File: config.mk
export PLATFORM = ihp-sg13g2
export DESIGN_NAME = bit8_to_trit5_unpacker
export DESIGN_NICKNAME = d
export VERILOG_FILES = /design/src/rtl/ntru_pkg.sv /design/src/rtl/div3_u8.sv /design/src/rtl/bit8_to_trit5_unpacker.sv
export SDC_FILE = /design/constraint.sdc
export NUM_CORES = 1
export LEC_CHECK = 0
export BUFFER_PORTS_ARGS = -buffer_cell sg13g2_buf_2
export CAP_MARGIN = 40
export CELL_PAD_IN_SITES_DETAIL_PLACEMENT = 0
export CELL_PAD_IN_SITES_GLOBAL_PLACEMENT = 1
export CORE_MARGIN = 20
export CORE_UTILIZATION = 40
export CTS_BUF_LIST = sg13g2_buf_2
export CTS_CLUSTER_DIAMETER = 40
export DETAILED_ROUTE_END_ITERATION = 8
export HOLD_SLACK_MARGIN = 0.02
export PLACE_DENSITY_LB_ADDON = 0.1
export SLEW_MARGIN = 10
export SYNTH_ARGS = -nofsm -noshare
export SYNTH_HDL_FRONTEND = slang
export SYNTH_SLANG_ARGS = --single-unit
File: constraint.sdc
create_clock -name clk -period 3 [get_ports clk]
set_input_delay 0.6 -clock clk [delete_from_list [all_inputs] [get_ports clk]]
set_output_delay 0.6 -clock clk [all_outputs]
set_load 0.03 [all_outputs]
File: src/rtl/ntru_pkg.sv
// Shared types and constants for the NTRU-HRSS S3 trit unpacking datapath.
package ntru_pkg;

  localparam int N_TRITS_DEFAULT = 700;
  localparam int TRITS_PER_BYTE  = 5;
  localparam int MAX_PACKED_BYTE = 242;

  typedef logic [1:0] trit_t;

  typedef enum logic [1:0] {
    IDLE,
    LOAD,
    EMIT,
    DONE
  } unpack_state_t;

endpackage

File: src/rtl/div3_u8.sv
// Combinational 8-bit divide-by-3 with remainder.
// floor(x*171/512) equals floor(x/3) for every 8-bit x, so the quotient is a
// single constant multiply and shift; the remainder is x - 3*q.
module div3_u8 (
  input  logic [7:0] dividend,
  output logic [6:0] quotient,
  output logic [1:0] remainder
);

  assign quotient  = 7'((16'(dividend) * 16'd171) >> 9);
  assign remainder = 2'(dividend - ({1'b0, quotient} + {quotient, 1'b0}));

endmodule

File: src/rtl/bit8_to_trit5_unpacker.sv
// Unpacks base-3 packed bytes (5 trits per byte, LSD first) into a trit
// stream for the decapsulation-side polynomial loaders. Malformed encodings
// (byte > 242, or non-zero unused digits in the final partial byte) set a
// sticky err flag that only start clears.
//
// state | meaning
// IDLE  | waiting for start after reset
// LOAD  | waiting for the next packed byte
// EMIT  | presenting v mod 3; reloads back-to-back at the byte boundary
// DONE  | all N_TRITS trits delivered; waits for start
module bit8_to_trit5_unpacker
  import ntru_pkg::*;
#(
  parameter int N_TRITS = N_TRITS_DEFAULT
) (
  input  logic       clk,
  input  logic       rst,
  input  logic       start,
  input  logic       in_valid,
  input  logic [7:0] in_byte,
  output logic       in_ready,
  output logic       out_valid,
  output logic [1:0] out_trit,
  input  logic       out_ready,
  output logic       out_last,
  output logic       busy,
  output logic       done,
  output logic       err
);

  localparam int CNT_W = $clog2(N_TRITS + 1);
  localparam logic [CNT_W-1:0] LAST_IDX = CNT_W'(N_TRITS - 1);
  localparam logic [2:0] LAST_DIG = 3'(TRITS_PER_BYTE - 1);

  unpack_state_t    state, state_nxt;
  logic [7:0]       v, v_nxt;
  logic [2:0]       dig_cnt, dig_nxt;
  logic [CNT_W-1:0] trit_cnt, trit_nxt;
  logic             err_nxt;

  logic [6:0] q;
  trit_t      r;
  logic       is_last;
  logic       is_bnd;
  logic       bad_byte;

  div3_u8 u_div3 (
    .dividend  (v),
    .quotient  (q),
    .remainder (r)
  );

  // Next-state, datapath update and handshake outputs; start overrides all.
  always_comb begin
    state_nxt = state;
    v_nxt     = v;
    dig_nxt   = dig_cnt;
    trit_nxt  = trit_cnt;
    err_nxt   = err;
    in_ready  = 1'b0;
    out_valid = 1'b0;
    out_trit  = '0;
    out_last  = 1'b0;
    busy      = 1'b0;
    done      = 1'b0;
    is_last   = (trit_cnt == LAST_IDX);
    is_bnd    = (dig_cnt == LAST_DIG);
    bad_byte  = (in_byte > 8'(MAX_PACKED_BYTE));

    case (state)
      IDLE: begin
      end
      LOAD: begin
        busy     = 1'b1;
        in_ready = 1'b1;
        if (in_valid) begin
          v_nxt     = in_byte;
          dig_nxt   = '0;
          state_nxt = EMIT;
          if (bad_byte) err_nxt = 1'b1;
        end
      end
      EMIT: begin
        busy      = 1'b1;
        out_valid = 1'b1;
        out_trit  = r;
        out_last  = is_last;
        // zero-bubble reload: take the next byte in the same cycle the
        // fifth digit leaves, but only when the consumer is taking it
        if (is_bnd && !is_last) in_ready = out_ready;
        if (out_ready) begin
          v_nxt    = {1'b0, q};
          dig_nxt  = dig_cnt + 3'd1;
          trit_nxt = trit_cnt + CNT_W'(1);
          // leftover high digits mean the byte was not a valid encoding
          if ((is_last || is_bnd) && (q != '0)) err_nxt = 1'b1;
          if (is_last) begin
            state_nxt = DONE;
          end else if (is_bnd) begin
            if (in_valid) begin
              v_nxt   = in_byte;
              dig_nxt = '0;
              if (bad_byte) err_nxt = 1'b1;
            end else begin
              state_nxt = LOAD;
            end
          end
        end
      end
      DONE: begin
        done = 1'b1;
      end
      default: begin
        state_nxt = IDLE;
      end
    endcase

    if (start) begin
      state_nxt = LOAD;
      v_nxt     = '0;
      dig_nxt   = '0;
      trit_nxt  = '0;
      err_nxt   = 1'b0;
    end
  end

  // State, value and counter registers.
  always_ff @(posedge clk or negedge rst) begin
    if (!rst) begin
      state    <= IDLE;
      v        <= '0;
      dig_cnt  <= '0;
      trit_cnt <= '0;
      err      <= 1'b0;
    end else begin
      state    <= state_nxt;
      v        <= v_nxt;
      dig_cnt  <= dig_nxt;
      trit_cnt <= trit_nxt;
      err      <= err_nxt;
    end
  end

endmodule

# Word-level counts from Yosys, hierarchy flattened
# Index checks and enable logic that the tools add are counted.
# W data, S select, Z words.
[classes]
add_sub_neg = 4
multipliers = 1
magnitude_cmp = 1
n_eq_ne = 10
muxes = 41
n_reduce_logical = 13
[ops]
columns = ["cell", "n"]
rows = [
  ["$mux W8", 6],
  ["$mux W10", 3],
  ["$mux W3", 6],
  ["$mul A8 B8 Y16 const B", 1],
  ["$pmux W8 S2", 1],
  ["$mux W1", 14],
  ["$mux W2", 7],
  ["$add A10 B1 Y10 const B", 1],
  ["$eq A10 B10 Y1 const B", 1],
  ["$ne A3 B3 Y1 const B", 3],
  ["$gt A8 B8 Y1 const B", 1],
  ["$ne A4 B4 Y1 const B", 2],
  ["$reduce_bool A7 Y1", 1],
  ["$pmux W3 S2", 1],
  ["$reduce_and A5 Y1", 1],
  ["$eq A2 B2 Y1 const B", 2],
  ["$pmux W1 S2", 2],
  ["$pmux W2 S2", 1],
  ["$reduce_and A4 Y1", 1],
  ["$reduce_bool A2 Y1", 2],
  ["$add A3 B1 Y3 const B", 1],
  ["$eq A3 B3 Y1 const B", 1],
  ["$reduce_and A3 Y1", 1],
  ["$reduce_bool A3 Y1", 1],
  ["8 further kinds", 9],
]
[word_totals]
register_bits = 24
inputBits = 13
out_inout_bits = 8

# Logic depth before layout (Yosys ltp)
[logic_depth]
depth_word = 11
ltp_mapped = 16
mapped_depth_nobuf = 12

# Hierarchy
# Synthesis repeated with hierarchy kept, for this count alone.
[unflattened]
hier_cells = 408
area_unflattened_um2 = 5125.4
[modules_own_cells]
columns = ["module", "n_inst", "cells_each", "area_each_um2", "seq_area_each_um2"]
rows = [
  ["div3_u8", 1, 256, 2654.2, 0.0],
  ["bit8_to_trit5_unpacker", 1, 152, 2471.2, 1175.7],
]

# Worst setup path before layout
# OpenSTA, ideal clock, no wires.
[synth_timing]
kind = "register -> output"
start = "reg v[2]"
end = "out out_trit[1]"
arrival_ns = 1.932
setup_slack_ns = 0.468
stages_incl_launch_ff = 14
n_path_buf = 1
cell_sequence = "dfrbpq_1 > buf_8 > xnor2_1 > xnor2_1 > xnor2_1 > xnor2_1 > a21oi_1 > nand4_1 > nand3_1 > nor2b_2 > xor2_1 > nand2_1 > xnor2_1 > mux2_1"
[synth_via]
elab_chain_len = 4
[synth_rtl]
columns = ["item", "line", "text"]
rows = [
  ["start: declaration", "bit8_to_trit5_unpacker.sv:36", "logic [7:0] v, v_nxt;"],
  ["start signal: assignment", "bit8_to_trit5_unpacker.sv:137", "v <= v_nxt;"],
  ["$mul A8 B8 Y16", "div3_u8.sv:10", "assign quotient = 7'((16'(dividend) * 16'd171) >> 9);"],
  ["$add A2 B2 Y2", "div3_u8.sv:11", "assign remainder = 2'(dividend - ({1'b0, quotient} + {quotient, 1'b0}));"],
  ["$sub A2 B2 Y2", "div3_u8.sv:11", ""],
  ["$mux W2", "bit8_to_trit5_unpacker.sv:70", "case (state)"],
  ["end: declaration", "bit8_to_trit5_unpacker.sv:23", "output logic [1:0] out_trit,"],
]
# Every way passes these cells.

# Worst setup path in the final report
# Same ends and word-level chain as after synthesis.

==> impl_results.md <==
* Antenna Nets Post-Route at 0
* Die Wd at 164 µm
* Sequential cell fraction of total power at 0.403
* Reg2reg end: err$_DFFE_PN0P_
* Remaining DRCs at 0
* Final period util at 0.980
* Yosys warns at 1
* Share of cells above drive strength 1 at 0.132
* Maximum VDD drop at 2.02 mV
* Comb power frac at 0.511
* Sequential-to-total area share from yosys stat at 0.190
* Largest family of logic cells by synthesized area: simple AND/OR/NAND/NOR gates
* Count of input and output buffers at 20
* Hold Path Class: reg2reg
* Critical register-to-register path startpoint: v[6]$_DFFE_PN0P_
* Pin count of the biggest net entering global routing at 9
* Row cnt at 32
* Min cycle time layout at 2.94 ns
* # setup viols final at 0
* Total Routing Usage GR at 0.0770
* First-pass GRT wire length at 24.3 mm
* Critical path class: reg2out
* Final HPWL DP at 12.1 mm
* Status: finished, final reports clean
* Reg clk slew, reported paths at 0.07 ns
* Final Slew Violations at 0
* FF-to-FF path depth at 14
* Final Hold Fails at 0
* Gp weighted congestion at 0.515
* Net Sw Power at 0.000406 W
* Tap cells at 0
* Pre-antenna DRT Iters at 5
* CTS tree: built
* Syn Area/Cell at 11.9 µm²
* Library cells used by synthesis at 34
* Global route overflow at 0
* Multi-input logic area at 4430 µm²
* Clock Tree Buf Depth at 2
* Net Sw Frac at 0.358
* Worst Setup SP: v[2]$_DFFE_PN0P_
* Core ar. at 15000 µm²
* Clk_skew at 0.00942 ns
* Yosys reg bits at 24
* CP arrival at 2.34 ns
* Mapped Area at 6200 µm²
* Total clock buffers created by CTS at 5
* CTS Sinks at 24
* IO Count at 21
* Required time of the critical path at 2.40 ns
* Internal power at 0.000728 W
* Slowest CP cell: dfrbpq_2
* Placed cells at 563
* Peak per-stage delay on the critical path at 0.25 ns
* Family with the most delay on the worst path: buffers and inverters
* Post-Syn Nets at 533
* Die height at 164 µm
* Worst R2R Setup Slack at 0.38 ns
* Fmax at 340 MHz
* Max-Cap Viols at 0
* XOR/XNOR Fraction of Synth Area at 0.126
* Finished Layout Cells at 612
* Die ar. at 27100 µm²
* Fin nets at 627
* Initial antenna violation count at 0
* Antenna diode count at 0
* Max-fanout violation count at 0
* PwrDens at 163 nW/µm²
* H-Tree Level Count at 2
* Initial Util at 0.412
* Power Total at 0.00113 W
* Slew margin rel. at 0.859
* Clock share of power at 0.086
* Simple-gate share of the synthesized area at 0.336
* Layout filler cell count at 991
* Register area at 1190 µm²
* Crit path to: out_trit[1]
* Iter 0 DRT Violations at 225
* Ys flop type: dfrbpq_1
* Startpoint types: flip-flop
* Post-synthesis mux area share at 0.0263
* Buf/Inv on CP at 5
* Mapped Cells at 520
* RSZ-0062 raised after global routing: yes
* Leak at 520 nW
* Final Hold Slack at 0.325 ns
* Clk Latency, worst-skew pair at 0.20 ns
* CTS root buffer: buf_2
* Number of global-route vias before repair at 3925
* DR vias/cell at 6.49
* Slew @ Worst Pin at 0.353 ns
* Compound-gate portion of the synthesized area at 0.222
* Number of cells on the critical path at 17
* CP max FO at 7
* CP Capture Type: output port
* Avg WL per Cell at 25.6 µm
* Via count at 3974
* P&R area growth vs syn at 12.6%
* Final WL at 15.7 mm
* CP Cell Sequence: buf_2 > xor2_1 > nor2_1 > a221oi_1 > buf_2 > buf_1 > o21ai_1 > nand4_1 > nand4_1 > buf_4 > nand3_1 > nor2b_2 > xor2_1 > nand2_1 > xnor2_1 > mux2_1 > buf_4
-- tightest hold or removal path, stage by stage (launching register included) --
cell and delay [ns]:
dfrbpq_1 0.20, o21ai_1 0.05, a21oi_1 0.05
-- final cells by class --
class                           instances  area share
Timing Repair Buffer                  135       0.171
Clock buffer                            5     0.00650
Sequential cell                        24       0.170
Multi-Input combinational cell        427       0.635
Inverter                               21      0.0174
-- power by group through the flow --
stage	Combinational, W	Sequential [W]	Clock, W
after floorplan	0.000378	0.000455	0
after global placement	0.000493	0.000463	0
after detailed placement	0.000493	0.000464	0
after CTS	0.000519	0.000456	0.000105
after global routing	0.000635	0.000456	0.000119
final	0.000580	0.000457	0.0000979
-- worst min path at each step --
stage,start,end,slack (ns),depth (start not counted)
floorplan,dig_cnt[2]$_DFFE_PN0P_,dig_cnt[2]$_DFFE_PN0P_,0.28,2
global placement,dig_cnt[2]$_DFFE_PN0P_,dig_cnt[2]$_DFFE_PN0P_,0.30,2
detailed placement,dig_cnt[2]$_DFFE_PN0P_,dig_cnt[2]$_DFFE_PN0P_,0.30,2
CTS,dig_cnt[2]$_DFFE_PN0P_,dig_cnt[2]$_DFFE_PN0P_,0.32,2
global route,dig_cnt[2]$_DFFE_PN0P_,dig_cnt[2]$_DFFE_PN0P_,0.34,2
finish,dig_cnt[2]$_DFFE_PN0P_,dig_cnt[2]$_DFFE_PN0P_,0.33,2
-- timing repair --
item | CTS | global route
gates cloned | 0 | 0
setup endpoints to repair | 2 | 2
hold buffers | 0 | 0
setup buffers | 10 | 35
pin swaps | 8 | 22
gates resized for setup | 8 | 38
-- metal layers --
metal / vias to the layer above / global-route usage / wire, µm
Metal1: 2015 / - / -
Metal2: 1839 / 0.182 / 7640
Metal3: 120 / 0.130 / 7210
Metal4: 0 / 0.00204 / 818
Metal5: - / 0 / 0
-- logic make-up (layout without fill, tap and decap cells) --
kind of cell	after synthesis	count (layout)
AOI/OAI and AO/OA	131	131
buffers and inverters	69	161
xor gates and xnor gates	54	54
DFF	24	24
and+or+nand+nor	233	233
muxes	9	9
-- cells in the mapped netlist, types with 14 or more instances --
cell	n	area share
nor2_1	55	0.064
o21ai_1	44	0.064
nand2_1	42	0.049
xnor2_1	41	0.096
a21oi_1	39	0.057
nand3_1	27	0.040
buf_1	26	0.030
dfrbpq_1	24	0.19
a221oi_1	21	0.049
inv_1	21	0.018
nor2b_1	18	0.026
nand2b_1	15	0.022
nor3_1	15	0.022
a22oi_1	14	0.024
nand4_1	14	0.025
-- state kept, by name, indices dropped and copies added (netlist names) --
signal    count
state         2
v             8
dig_cnt       3
err           1
trit_cnt     10
-- cells in the final DEF, fill, tap and decap left out --
master | netlist | final
a21o_1 | 11 | 11
a21oi_1 | 39 | 38
a21oi_2 | 2 | 3
a221oi_1 | 21 | 21
a22oi_1 | 14 | 14
and2_1 | 8 | 7
and2_2 | 0 | 1
and3_1 | 3 | 3
and4_1 | 4 | 4
buf_1 | 26 | 81
buf_2 | 11 | 44
buf_4 | 5 | 11
buf_8 | 6 | 4
dfrbpq_1 | 24 | 17
dfrbpq_2 | 0 | 7
inv_1 | 21 | 17
inv_2 | 0 | 4
mux2_1 | 9 | 9
nand2_1 | 42 | 42
nand2_2 | 1 | 1
nand2b_1 | 15 | 15
nand3_1 | 27 | 27
nand3b_1 | 8 | 8
nand4_1 | 14 | 14
nor2_1 | 55 | 54
nor2_2 | 0 | 1
nor2b_1 | 18 | 17
nor2b_2 | 1 | 2
nor3_1 | 15 | 14
nor3_2 | 1 | 2
nor4_1 | 3 | 3
nor4_2 | 1 | 1
o21ai_1 | 44 | 44
or2_1 | 11 | 11
or3_1 | 4 | 4
or4_1 | 2 | 2
xnor2_1 | 41 | 41
xor2_1 | 13 | 13
-- per-stage QoR --
stage	instance area [µm²]	TNS [ns]	util	setup slack [ns]
after floorplan	6200	0	-	0.468
after global placement	6410	0	0.426	0.0586
after detailed placement	6410	0	0.426	0.0559
after CTS	6560	0	0.436	0.000909
after global routing	6980	-0.315	0.464	-0.177
final	6980	0	0.464	0.0611
Power figures use the tool's default switching activity.
